### src/rtl/chip_access_seq.sv
// rtl/chip_access_seq.sv - host-access sequencer for the YM2203 pair and the SAA1099
//
// Turns single-cycle host access strobes into timed chip cycles on the internal
// data bus. One request may wait in a pending slot while a chip cycle runs; a
// newer request replaces it and pulses overflow. Every output is registered.
//
// Ports:
//   clk, rst                          clock, synchronous active-high reset
//   wraddr_beg/wrdata_beg/rddata_beg  host strobes (read > data write > address write)
//   din, ym_sel, ym_stat, saa_ena     request attributes, sampled with the strobe
//   d_in                              internal data bus read value
//   d_out, d_oe                       internal data bus write value and drive enable
//   yma0, ymcs0_n, ymcs1_n, ymrd_n, ymwr_n   YM2203 address and strobes
//   saaa0, saacs_n, saawr_n           SAA1099 address and strobes
//   wr_port                           config-port write pulse (address write of 8'hFx)
//   rd_data, rd_valid                 read result and its one-cycle update pulse
//   busy, overflow                    chip cycle in progress, pending slot overwritten
module chip_access_seq #(
    parameter int YM_SETUP  = 1,
    parameter int YM_PULSE  = 14,
    parameter int YM_HOLD   = 1,
    parameter int SAA_CS2WR = 3,
    parameter int SAA_PULSE = 6,
    parameter int SAA_HOLD  = 1
) (
    input  logic       clk,
    input  logic       rst,
    input  logic       wraddr_beg,
    input  logic       wrdata_beg,
    input  logic       rddata_beg,
    input  logic [7:0] din,
    input  logic       ym_sel,
    input  logic       ym_stat,
    input  logic       saa_ena,
    input  logic [7:0] d_in,
    output logic [7:0] d_out,
    output logic       d_oe,
    output logic       yma0,
    output logic       ymcs0_n,
    output logic       ymcs1_n,
    output logic       ymrd_n,
    output logic       ymwr_n,
    output logic       saaa0,
    output logic       saacs_n,
    output logic       saawr_n,
    output logic       wr_port,
    output logic [7:0] rd_data,
    output logic       rd_valid,
    output logic       busy,
    output logic       overflow
);

    typedef enum logic [1:0] {ST_IDLE, ST_SETUP, ST_PULSE, ST_HOLD} state_t;
    typedef enum logic [1:0] {RQ_ADDR, RQ_DATA, RQ_READ} rq_kind_t;

    typedef struct packed {
        rq_kind_t   kind;
        logic [7:0] data;
        logic       ym_sel;
        logic       ym_stat;
        logic       saa_ena;
    } req_t;

    // Counter reload values: each phase lasts N cycles, counting N-1 down to 0.
    localparam logic [4:0] YM_SETUP_LD  = 5'(YM_SETUP - 1);
    localparam logic [4:0] YM_PULSE_LD  = 5'(YM_PULSE - 1);
    localparam logic [4:0] YM_HOLD_LD   = 5'(YM_HOLD - 1);
    localparam logic [4:0] SAA_CS2WR_LD = 5'(SAA_CS2WR - 1);
    localparam logic [4:0] SAA_PULSE_LD = 5'(SAA_PULSE - 1);
    localparam logic [4:0] SAA_HOLD_LD  = 5'(SAA_HOLD - 1);

    state_t     state, state_d;
    logic [4:0] cnt, cnt_d;
    req_t       cur, cur_d;
    req_t       pend, pend_d;
    logic       pend_v, pend_v_d;

    req_t       new_req, start_req;
    logic       req_valid, cfg_hit, start, is_wr;

    logic [7:0] d_out_d, rd_data_d;
    logic       d_oe_d, yma0_d, ymcs0_n_d, ymcs1_n_d, ymrd_n_d, ymwr_n_d;
    logic       saaa0_d, saacs_n_d, saawr_n_d;
    logic       wr_port_d, rd_valid_d, busy_d, overflow_d;

    always_comb begin
        // Request decode. A config write only counts when the address write
        // wins arbitration; it never reaches the chip sequencer.
        new_req.kind    = rddata_beg ? RQ_READ : (wrdata_beg ? RQ_DATA : RQ_ADDR);
        new_req.data    = din;
        new_req.ym_sel  = ym_sel;
        new_req.ym_stat = ym_stat;
        new_req.saa_ena = saa_ena;
        cfg_hit   = wraddr_beg & ~rddata_beg & ~wrdata_beg & (din[7:4] == 4'hF);
        req_valid = (rddata_beg | wrdata_beg | wraddr_beg) & ~cfg_hit;

        state_d    = state;
        cnt_d      = cnt;
        cur_d      = cur;
        pend_d     = pend;
        pend_v_d   = pend_v;
        start      = 1'b0;
        start_req  = new_req;
        rd_data_d  = rd_data;
        rd_valid_d = 1'b0;
        overflow_d = 1'b0;
        wr_port_d  = cfg_hit;

        case (state)
            ST_IDLE: begin
                // The waiting request goes first; a strobe arriving in the same
                // cycle takes over the freshly emptied slot.
                if (pend_v) begin
                    start     = 1'b1;
                    start_req = pend;
                    pend_d    = new_req;
                    pend_v_d  = req_valid;
                end else if (req_valid) begin
                    start     = 1'b1;
                    start_req = new_req;
                end
            end
            ST_SETUP: begin
                if (cnt == 5'd0) begin
                    state_d = ST_PULSE;
                    cnt_d   = cur.saa_ena ? SAA_PULSE_LD : YM_PULSE_LD;
                end else begin
                    cnt_d = cnt - 5'd1;
                end
            end
            ST_PULSE: begin
                if (cnt == 5'd0) begin
                    state_d = ST_HOLD;
                    cnt_d   = cur.saa_ena ? SAA_HOLD_LD : YM_HOLD_LD;
                    // Last cycle with ymrd_n low: the chip is driving d_in.
                    if (!cur.saa_ena && cur.kind == RQ_READ) begin
                        rd_data_d  = d_in;
                        rd_valid_d = 1'b1;
                    end
                end else begin
                    cnt_d = cnt - 5'd1;
                end
            end
            ST_HOLD: begin
                if (cnt == 5'd0) begin
                    state_d = ST_IDLE;
                end else begin
                    cnt_d = cnt - 5'd1;
                end
            end
            default: state_d = ST_IDLE;
        endcase

        if (state != ST_IDLE && req_valid) begin
            overflow_d = pend_v;
            pend_d     = new_req;
            pend_v_d   = 1'b1;
        end

        if (start) begin
            if (start_req.saa_ena && start_req.kind == RQ_READ) begin
                // The SAA1099 cannot be read: answer at once with all ones.
                rd_data_d  = 8'hFF;
                rd_valid_d = 1'b1;
            end else begin
                state_d = ST_SETUP;
                cnt_d   = start_req.saa_ena ? SAA_CS2WR_LD : YM_SETUP_LD;
                cur_d   = start_req;
            end
        end

        // Output image of the state being entered, so pins change together
        // with the state register.
        is_wr     = (cur_d.kind != RQ_READ);
        d_out_d   = d_out;
        d_oe_d    = 1'b0;
        yma0_d    = yma0;
        saaa0_d   = saaa0;
        ymcs0_n_d = 1'b1;
        ymcs1_n_d = 1'b1;
        ymrd_n_d  = 1'b1;
        ymwr_n_d  = 1'b1;
        saacs_n_d = 1'b1;
        saawr_n_d = 1'b1;
        if (state_d != ST_IDLE) begin
            if (cur_d.saa_ena) begin
                saacs_n_d = 1'b0;
                saawr_n_d = (state_d != ST_PULSE);
                saaa0_d   = (cur_d.kind == RQ_ADDR);
                d_out_d   = cur_d.data;
                d_oe_d    = 1'b1;
            end else begin
                case (cur_d.kind)
                    RQ_ADDR: yma0_d = 1'b0;
                    RQ_DATA: yma0_d = 1'b1;
                    default: yma0_d = ~cur_d.ym_stat;
                endcase
                d_oe_d = is_wr;
                if (is_wr) begin
                    d_out_d = cur_d.data;
                end
                if (state_d == ST_PULSE) begin
                    ymcs0_n_d = cur_d.ym_sel;
                    ymcs1_n_d = ~cur_d.ym_sel;
                    ymwr_n_d  = ~is_wr;
                    ymrd_n_d  = is_wr;
                end
            end
        end
        busy_d = (state_d != ST_IDLE);
    end

    always_ff @(posedge clk) begin
        if (rst) begin
            state    <= ST_IDLE;
            cnt      <= 5'd0;
            cur      <= '0;
            pend     <= '0;
            pend_v   <= 1'b0;
            d_out    <= 8'h00;
            d_oe     <= 1'b0;
            yma0     <= 1'b0;
            ymcs0_n  <= 1'b1;
            ymcs1_n  <= 1'b1;
            ymrd_n   <= 1'b1;
            ymwr_n   <= 1'b1;
            saaa0    <= 1'b0;
            saacs_n  <= 1'b1;
            saawr_n  <= 1'b1;
            wr_port  <= 1'b0;
            rd_data  <= 8'h00;
            rd_valid <= 1'b0;
            busy     <= 1'b0;
            overflow <= 1'b0;
        end else begin
            state    <= state_d;
            cnt      <= cnt_d;
            cur      <= cur_d;
            pend     <= pend_d;
            pend_v   <= pend_v_d;
            d_out    <= d_out_d;
            d_oe     <= d_oe_d;
            yma0     <= yma0_d;
            ymcs0_n  <= ymcs0_n_d;
            ymcs1_n  <= ymcs1_n_d;
            ymrd_n   <= ymrd_n_d;
            ymwr_n   <= ymwr_n_d;
            saaa0    <= saaa0_d;
            saacs_n  <= saacs_n_d;
            saawr_n  <= saawr_n_d;
            wr_port  <= wr_port_d;
            rd_data  <= rd_data_d;
            rd_valid <= rd_valid_d;
            busy     <= busy_d;
            overflow <= overflow_d;
        end
    end

endmodule

### config.mk
export PLATFORM = asap7
export DESIGN_NAME = chip_access_seq
export DESIGN_NICKNAME = d
export VERILOG_FILES = /design/src/rtl/chip_access_seq.sv
export SDC_FILE = /design/constraint.sdc
export NUM_CORES = 1
export LEC_CHECK = 0
export ABC_AREA = 1
export BUFFER_PORTS_ARGS = -buffer_cell BUFx2_ASAP7_75t_R
export CELL_PAD_IN_SITES_DETAIL_PLACEMENT = 1
export CELL_PAD_IN_SITES_GLOBAL_PLACEMENT = 2
export CORE_MARGIN = 1.2
export CORE_UTILIZATION = 30
export CORNER = WC
export DETAILED_ROUTE_END_ITERATION = 6
export PLACE_DENSITY_LB_ADDON = 0.1
export SLEW_MARGIN = 20
export SYNTH_ARGS = -nofsm -noshare
export SYNTH_HDL_FRONTEND = slang
export SYNTH_SLANG_ARGS = --single-unit
### constraint.sdc
# times in ps, capacitances in fF
create_clock -name clk -period 531 [get_ports clk]
set_input_delay 0 -clock clk [delete_from_list [all_inputs] [get_ports clk]]
set_output_delay 0 -clock clk [all_outputs]
set_load 5 [all_outputs]
### asap7_excerpts/config.mk
# From asap7/config.mk (excerpt)
# The design's config.mk overrides what is set with ?=.
export DONT_USE_CELLS          = *x1p*_ASAP7* *xp*_ASAP7*
export DONT_USE_CELLS          += SDF* ICG*
export IO_PLACER_H             ?= M4
export IO_PLACER_V             ?= M5
export MIN_ROUTING_LAYER       ?= M2
export MIN_CLK_ROUTING_LAYER   ?= M4
export MAX_ROUTING_LAYER       ?= M7
### asap7_excerpts/tech.lef
# From asap7/lef/asap7_tech_1x_201209.lef (excerpt)
LAYER M1
  TYPE ROUTING ;
  DIRECTION VERTICAL ;
  PITCH 0.036 ;
  WIDTH 0.018 ;
END M1
LAYER M2
  TYPE ROUTING ;
  DIRECTION HORIZONTAL ;
  WIDTH 0.018 ;
  PITCH 0.045 0.036 ;
END M2
LAYER M3
  TYPE ROUTING ;
  DIRECTION VERTICAL ;
  PITCH 0.036 ;
  WIDTH 0.018 ;
END M3
LAYER M4
  TYPE ROUTING ;
  DIRECTION HORIZONTAL ;
  PITCH 0.048 ;
  WIDTH 0.024 ;
END M4
LAYER M5
  TYPE ROUTING ;
  DIRECTION VERTICAL ;
  PITCH 0.048 ;
  WIDTH 0.024 ;
END M5
LAYER M6
  TYPE ROUTING ;
  DIRECTION HORIZONTAL ;
  PITCH 0.064 ;
  WIDTH 0.032 ;
END M6
LAYER M7
  TYPE ROUTING ;
  DIRECTION VERTICAL ;
  PITCH 0.064 ;
  WIDTH 0.032 ;
  TYPE ROUTING ;
  DIRECTION VERTICAL ;
END M7
# From asap7/lef/asap7sc7p5t_28_R_1x_220121a.lef (excerpt)
SITE asap7sc7p5t
  CLASS CORE ;
  SIZE 0.054 BY 0.270 ;
END asap7sc7p5t
### asap7_excerpts/setRC.tcl
# From asap7/setRC.tcl (excerpt)
# kohm/um and fF/um, for estimates until the routed wires are extracted.
set_layer_rc -layer M2 -resistance 4.62311E-02 -capacitance 1.84542E-01
set_layer_rc -layer M3 -resistance 3.63251E-02 -capacitance 1.53955E-01
set_layer_rc -layer M4 -resistance 2.03083E-02 -capacitance 1.89434E-01
set_layer_rc -layer M5 -resistance 1.93005E-02 -capacitance 1.71593E-01
set_layer_rc -layer M6 -resistance 1.18619E-02 -capacitance 1.76146E-01
set_layer_rc -layer M7 -resistance 1.25311E-02 -capacitance 1.47030E-01
set_wire_rc -signal -resistance 3.23151E-02 -capacitance 1.73323E-01
set_wire_rc -clock -resistance 5.13971E-02 -capacitance 1.44549E-01
### asap7_excerpts/cells.lib
/* Parts of the Liberty data used for synthesis and timing (excerpt, values as in the source). It
   holds, for a selection of cell families, the type with the most instances after synthesis. Some
   cells of the worst setup path after layout are included. Some of that path's arcs have their
   delay table, in full. The other tables are samples, cut to their first index points. Units and
   nominal conditions, the same in each file, are given once. Everything else is left out. */
/* asap7/lib/NLDM/asap7sc7p5t_AO_RVT_SS_nldm_211120.lib.gz */
library (asap7sc7p5t_AO_RVT_SS_nldm_211120) {
  delay_model : table_lookup;
  capacitive_load_unit (1,ff);
  leakage_power_unit : "1pW";
  time_unit : "1ps";
  voltage_unit : "1V";
  nom_temperature : 100;
  nom_voltage : 0.63;
  operating_conditions (PVT_0P63V_100C) {
    process : 1;
    temperature : 100;
    voltage : 0.63;
  }
  lu_table_template (delay_template_7x7_x1) {
    variable_1 : input_net_transition;
    variable_2 : total_output_net_capacitance;
  }
  cell (AOI21x1_ASAP7_75t_R) {
    area : 0.11664;
    pin (Y) {
      direction : output;
      function : "(!A1 * !B) + (!A2 * !B)";
      timing () {
        related_pin : "A2";
        timing_sense : negative_unate;
        timing_type : combinational;
        cell_rise (delay_template_7x7_x1) {
          index_1 ("5, 10, 20, 40, 80, 160, 320");
          index_2 ("0.36, 0.72, 1.44, 2.88, 5.76, 11.52, 23.04");
          values ( \
            "12.5109, 14.838, 19.4455, 28.5967, 46.8341, 83.2848, 156.095", \
            "13.9075, 16.2542, 20.8773, 30.0598, 48.3105, 84.7338, 157.555", \
            "16.424, 18.8221, 23.4439, 32.6812, 50.951, 87.3792, 160.26", \
            "19.9613, 22.8421, 28.1972, 37.7186, 55.9967, 92.5412, 165.263", \
            "24.6821, 28.2825, 34.9589, 46.445, 66.3129, 102.806, 175.137", \
            "30.551, 35.4307, 43.721, 58.2718, 82.5245, 122.307, 196.061", \
            "38.846, 44.9548, 55.9164, 74.4732, 104.993, 154.73, 236.706" \
          );
        }
      }
    }
    pin (A1) {
      direction : input;
      capacitance : 1.02945;
    }
    pin (A2) {
      direction : input;
      capacitance : 0.885352;
    }
    pin (B) {
      direction : input;
      capacitance : 1.06635;
    }
  }
}
/* asap7/lib/NLDM/asap7sc7p5t_INVBUF_RVT_SS_nldm_220122.lib.gz */
library (asap7sc7p5t_INVBUF_RVT_SS_nldm_211120) {
  lu_table_template (delay_template_7x7_x1) {
    variable_1 : input_net_transition;
    variable_2 : total_output_net_capacitance;
  }
  cell (INVx1_ASAP7_75t_R) {
    area : 0.04374;
    leakage_power () {
      value : 707.158;
    }
    pin (Y) {
      direction : output;
      function : "!A";
    }
    pin (A) {
      direction : input;
      capacitance : 0.578766;
    }
  }
  cell (INVx4_ASAP7_75t_R) {
    area : 0.08748;
    pin (Y) {
      direction : output;
      function : "!A";
      timing () {
        related_pin : "A";
        timing_sense : negative_unate;
        timing_type : combinational;
        cell_rise (delay_template_7x7_x1) {
          index_1 ("5, 10, 20, 40, 80, 160, 320");
          index_2 ("2.88, 5.76, 11.52, 23.04, 46.08, 92.16, 184.32");
          values ( \
            "9.30112, 14.0842, 23.317, 41.8386, 78.8539, 152.86, 300.86", \
            "11.1185, 15.8046, 25.1258, 43.6477, 80.6309, 154.612, 302.613", \
            "14.5135, 19.4828, 28.7898, 47.4417, 84.4313, 158.437, 306.26", \
            "19.2144, 26.0585, 36.3191, 54.8211, 92.11, 166.13, 314.061", \
            "25.3503, 34.9555, 49.2317, 70.1159, 106.984, 180.638, 328.333", \
            "33.1468, 46.2314, 66.203, 95.5096, 137.691, 211.106, 358.591", \
            "42.8763, 61.0605, 88.4635, 128.598, 187.184, 272.361, 420.526" \
          );
        }
      }
    }
    pin (A) {
      direction : input;
      capacitance : 2.17094;
    }
  }
}
/* asap7/lib/NLDM/asap7sc7p5t_SEQ_RVT_SS_nldm_220123.lib */
library (asap7sc7p5t_SEQ_RVT_SS_nldm_220123) {
  power_lut_template (passive_power_template_7x1) {
    variable_1 : input_transition_time;
  }
  cell (DFFHQNx1_ASAP7_75t_R) {
    area : 0.2916;
    leakage_power () {
      value : 3148.24;
    }
    pin (QN) {
      direction : output;
      function : "IQN";
    }
    pin (CLK) {
      direction : input;
      capacitance : 0.446638;
      internal_power () {
        when : "(!D * !QN)";
        fall_power (passive_power_template_7x1) {
          index_1 ("5, 10, 20");
          values ( \
            "0.451302, 0.449199, 0.445102" \
          );
        }
      }
    }
    pin (D) {
      direction : input;
      capacitance : 0.524726;
    }
    ff (IQN,IQNN) {
      clocked_on : "CLK";
      next_state : "!D";
    }
  }
}
/* asap7/lib/NLDM/asap7sc7p5t_SIMPLE_RVT_SS_nldm_211120.lib.gz */
library (asap7sc7p5t_SIMPLE_RVT_SS_nldm_211120) {
  lu_table_template (delay_template_7x7_x1) {
    variable_1 : input_net_transition;
    variable_2 : total_output_net_capacitance;
  }
  power_lut_template (power_template_7x7_x1) {
    variable_1 : input_transition_time;
    variable_2 : total_output_net_capacitance;
  }
  cell (AND2x4_ASAP7_75t_R) {
    area : 0.1458;
    pin (Y) {
      direction : output;
      function : "(A * B)";
      timing () {
        related_pin : "A";
        timing_sense : positive_unate;
        timing_type : combinational;
        cell_fall (delay_template_7x7_x1) {
          index_1 ("5, 10, 20, 40, 80, 160, 320");
          index_2 ("2.88, 5.76, 11.52, 23.04, 46.08, 92.16, 184.32");
          values ( \
            "28.6154, 33.2683, 41.2069, 55.7248, 83.9237, 139.918, 251.681", \
            "30.2668, 34.9419, 42.8763, 57.4039, 85.6072, 141.6, 253.367", \
            "33.8165, 38.4801, 46.4199, 60.959, 89.1822, 145.18, 256.948", \
            "41.166, 45.7894, 53.7064, 68.2705, 96.4793, 152.477, 264.248", \
            "52.9337, 57.8123, 65.9665, 80.587, 108.803, 164.814, 276.547", \
            "68.7094, 74.0895, 82.6853, 97.5509, 125.807, 181.814, 293.544", \
            "90.0822, 96.0803, 105.4, 120.829, 149.275, 205.306, 317.226" \
          );
        }
      }
    }
    pin (A) {
      direction : input;
      capacitance : 0.952813;
    }
    pin (B) {
      direction : input;
      capacitance : 0.914873;
    }
  }
  cell (NAND2x1_ASAP7_75t_R) {
    area : 0.08748;
    leakage_power () {
      value : 1019.9;
    }
    pin (Y) {
      direction : output;
      function : "(!A) + (!B)";
      internal_power () {
        related_pin : "B";
        rise_power (power_template_7x7_x1) {
          index_1 ("5, 10");
          index_2 ("0.72, 1.44, 2.88");
          values ( \
            "0.154834, 0.159677, 0.1632", \
            "0.148475, 0.154539, 0.158739" \
          );
        }
      }
    }
    pin (A) {
      direction : input;
      capacitance : 0.924899;
    }
    pin (B) {
      direction : input;
      capacitance : 0.924444;
    }
  }
  cell (NOR2x1_ASAP7_75t_R) {
    area : 0.08748;
    leakage_power () {
      value : 1352.53;
    }
    pin (Y) {
      direction : output;
      function : "(!A * !B)";
    }
    pin (A) {
      direction : input;
      capacitance : 0.940205;
    }
    pin (B) {
      direction : input;
      capacitance : 0.955654;
    }
  }
}
## Use of the excerpt's cells after synthesis

Cells by type:

| cell | number | area of all instances (um2) |
|---|---|---|
| DFFHQNx1 | 63 | 18.371 |
| INVx1 | 56 | 2.449 |
| NAND2x1 | 43 | 3.762 |
| NOR2x1 | 41 | 3.587 |
| AOI21x1 | 26 | 3.033 |
| AND2x4 | 1 | 0.146 |
| other types (19) | 159 | 16.053 |
| all cells | 389 | 47.400 |

## Slew, load and delay along the final worst setup path

Loads are pin plus wire capacitance. Wire resistance can move a delay away from a plain table lookup.

- Kind: reg-to-reg
- Launch clock arrival: 89.3 ps

Arc by arc:

| cell | pins | edge in and out | wire delay to the input (ps) | input transition (ps) | output load (fF) | cell delay (ps) | output arrival (ps) |
|---|---|---|---|---|---|---|---|
| DFFHQNx1 | CLK -> QN | rise -> fall | 0.0 | 30.0 | 2.50 | 95.6 | 185.0 |
| AND2x4 | A -> Y | fall -> fall | 0.1 | 51.7 | 6.45 | 49.9 | 235.0 |
| NAND2x2 | B -> Y | fall -> rise | 0.9 | 25.4 | 6.26 | 35.5 | 271.4 |
| INVx2 | A -> Y | rise -> fall | 0.2 | 57.7 | 1.75 | 21.1 | 292.7 |
| AOI21x1 | B -> Y | fall -> rise | 0.1 | 22.5 | 5.38 | 49.9 | 342.8 |
| BUFx2 | A -> Y | rise -> rise | 0.7 | 89.9 | 2.00 | 50.7 | 394.2 |
| NAND2x1 | B -> Y | rise -> fall | 0.1 | 23.3 | 1.20 | 16.9 | 411.2 |
| OAI21x1 | B -> Y | fall -> rise | 0.1 | 22.9 | 4.89 | 28.4 | 439.7 |
| NAND2x2 | A -> Y | rise -> fall | 0.3 | 82.6 | 3.03 | 29.0 | 469.0 |
| BUFx6f | A -> Y | fall -> fall | 0.4 | 36.5 | 2.28 | 33.7 | 503.1 |
| INVx4 | A -> Y | fall -> rise | 0.2 | 11.7 | 10.08 | 22.8 | 526.1 |
| OAI21x1 | A1 -> Y | rise -> fall | 1.3 | 41.1 | 1.57 | 22.8 | 550.3 |
| AOI21x1 | A2 -> Y | fall -> rise | 0.2 | 27.4 | 0.63 | 19.7 | 570.2 |

- Data arrival time: 570.2 ps
- Required time: 599.8 ps
- Path slack: 29.6 ps

==> flow_metrics.tcl <==
set metrics [dict create \
    status "completed" \
    numClockSinks 63 \
    globalRouteOverflowTotal 0 \
    dp_hpwl_um 734.6 \
    yosys.area_share.simple_pct 25.65 \
    p_clk_share_pct 11.5 \
    first_pass_iters 4 \
    syn2layout_area_growth_pct 24.82 \
    period_needed_ps 501.4 \
    syn_inst 389 \
    startpoint_type "flop" \
    drive_gt1_share_pct 39.29 \
    fp.dieH_um 14.97 \
    worstPathArrival_ps 570 \
    multiInputGateArea_um2 24.00 \
    dp.cells 522 \
    synth.avg_cell_area_um2 0.1219 \
    cp.required_ps 600 \
    antenna_left 0 \
    min_from "rst" \
    place_worst_setup_slack_ps 2.986 \
    cts_max_level 3 \
    diodes 0 \
    fin_hold_ws_ps 5.873 \
    drv_cap 0 \
    path_class "reg -> reg" \
    hold_viol 0 \
    fmax_mhz 1994 \
    fin_cells 594 \
    crit_chain "AND2x4, NAND2x2, INVx2, AOI21x1, BUFx2, NAND2x1, OAI21x1, NAND2x2, BUFx6f, INVx4, OAI21x1, AOI21x1" \
    combPwrFrac_pct 59.2 \
    cts_made_buffers 9 \
    yosysSeqAreaShare_pct 38.76 \
    grt_pass1_vias 3462 \
    place_congestion 0.5296 \
    reg2reg_from "state[1]$_SDFF_PP0_" \
    vdd_drop_max_uv 2292 \
    fp.coreArea_um2 151.6 \
    nets 523 \
    period_share_pct 94.43 \
    row_count 45 \
    worst_slew_pin_slew_ps 229.8 \
    p_seq_share_pct 29.2 \
    power_switching_uw 310.0 \
    hold_class "in -> reg" \
    yosys_warnings 1 \
    drt_iter0_markers 48 \
    crit_path_end_kind "flop" \
    clock_skew_ps 6.615 \
    slowest_delay_ps 96 \
    wire_per_inst_um 1.641 \
    vias_per_cell 5.559 \
    clk_latency_ps 92 \
    critical_path.top_delay_family "simple AND/OR/NAND/NOR gates" \
    ys_seq_elements 63 \
    worst_slack_ps 29.56 \
    start_util_pct 31.27 \
    syn_nets 413 \
    async_reset_ff_share_pct 0 \
    max_slew_margin_pct 28.17 \
    synthAdderAreaFrac_pct 0 \
    slew_viol_final 0 \
    cts_root_buf "BUFx4" \
    worstPathMaxFanout 9 \
    finalSetupViolations 0 \
    grt_max_degree 19 \
    crit_start "state[1]$_SDFF_PP0_" \
    yosysUniqueCellTypes 25 \
    die_x_um 14.97 \
    synth_ff_type "DFFHQNx1" \
    via_count 3302 \
    synth_comb_area_leader "simple AND/OR/NAND/NOR gates" \
    area.sequential_um2 18.37 \
    fp.dieArea_um2 224.1 \
    clkTransAtPathRegs_ps 32 \
    port_buffers 52 \
    powerDensity_mw_per_mm2 11840 \
    clockBufferDepth 2 \
    rsz0062_at_grt "no" \
    critPathBufInv 4 \
    p_leak_nw 682.3 \
    ios 53 \
    cts_tree "built" \
    fillers 998 \
    grt_pass1_wl_um 1592 \
    crit_slowest_cell "DFFHQNx1" \
    routed_wl_um 975 \
    power_switching_share_pct 44.26 \
    drc 0 \
    synth_xor_area_share_pct 0 \
    synthesis.area_um2 47.40 \
    synth_compound_area_share_pct 24.98 \
    r2r_slack_ps 30 \
    internal_power_uw 389.7 \
    track_usage_pct 5.561 \
]
## per-stage QoR
step           power [mW]  utilization (%)  cell area, µm²  setup TNS (ps)
3_3_place_gp       0.6080            35.11           53.22               0
3_5_place_dp       0.6097            35.11           53.22               0
4_1_cts            0.6984            38.83           58.84               0
6_report           0.7004            39.04           59.17               0
2_1_floorplan      0.5452                -           47.44          -205.0
5_1_grt            0.7354            39.04           59.17               0
## power by group through the flow
stage / combinational (mW) / clock (mW) / sequential, mW
floorplan: 0.337 / 0 / 0.208
finish: 0.415 / 0.0806 / 0.205
CTS: 0.410 / 0.0828 / 0.205
global placement: 0.398 / 0 / 0.210
detailed placement: 0.400 / 0 / 0.210
global route: 0.442 / 0.0863 / 0.207
## final cells by class
class / count / area share [%]
Inverter: 60 / 4.608
Timing Repair Buffer: 130 / 16.49
Sequential cell: 63 / 31.05
Multi-Input combinational cell: 235 / 40.56
Clock inverter: 2 / 0.2464
Clock buffer: 14 / 2.612
Tap cell: 90 / 4.436
## worst paths after layout
kind                            cells after the start                     to
worst min-delay path                                5     saaa0$_SDFFE_PP0P_
worst max register to register                     12  d_out[3]$_SDFFE_PP0P_
worst min register to register                      2     saaa0$_SDFFE_PP0P_
worst max-delay path                               12  d_out[3]$_SDFFE_PP0P_
## Yosys cell counts, types with 2 or more instances
library cell	instances	share of area [%]
INVx3	2	0.31
NAND3x1	10	3.4
OA21x2	15	3.2
BUFx2	29	4.5
INVx2	2	0.25
OA211x2	13	3.2
AND3x1	4	0.74
NOR2x1	41	7.6
INVx1	56	5.2
AND4x1	2	0.43
AO21x1	28	5.2
NOR3x1	4	1.4
OAI21x1	26	6.4
AOI21x1	26	6.4
AND2x2	16	3.0
NAND2x1	43	7.9
NAND2x2	2	0.62
DFFHQNx1	63	39
## cells in the final DEF, fill, tap and decap left out, drive strengths merged, types with 4 or more instances in the layout
cell / count
BUF: 144
DFFHQN: 63
INV: 62
NAND2: 45
NOR2: 41
AO21: 28
OAI21: 26
AOI21: 26
AND2: 17
OA21: 15
OA211: 13
NAND3: 10
NOR3: 4
AND3: 4
## what timing repair did
| action | 4_1_cts | 5_1_grt |
|---|---|---|
| hold endpoints to repair | 33 | 0 |
| setup buffers | 2 | 2 |
| setup endpoints to repair | 8 | 8 |
| hold buffers | 52 | 0 |
| gates resized for setup | 0 | 1 |
| pin swaps | 0 | 1 |
## registers in the layout, summed over array words and instances, names as in the netlist, 2 cells and up
| register | count |
|---|---|
| cnt | 5 |
| state | 2 |
| cur | 13 |
| d_out | 8 |
| rd_data | 8 |
| pend | 13 |
## cells by family (layout without fill, tap and decap cells)
group           after synthesis  in the layout
flops                        63             63
buf+inv                      91            206
simple gates                125            125
compound gates              110            110
## tightest hold or removal path, stage by stage
cell and delay [ps]:
BUFx2 19, BUFx2 23, BUFx2 37, AO21x1 29, AOI21x1 12
## per-layer routing
| metal | wire [µm] | up-vias | track usage, % |
|---|---|---|---|
| M4 | 37 | 42 | 2.001 |
| M6 | 0 | 0 | 0 |
| M3 | 487 | 81 | 11.49 |
| M5 | 45 | 0 | 2.284 |
| M2 | 404 | 1731 | 11.24 |
| M7 | 0 | - | 0 |
| M1 | - | 1448 | - |
Power figures use the tool's default switching activity.
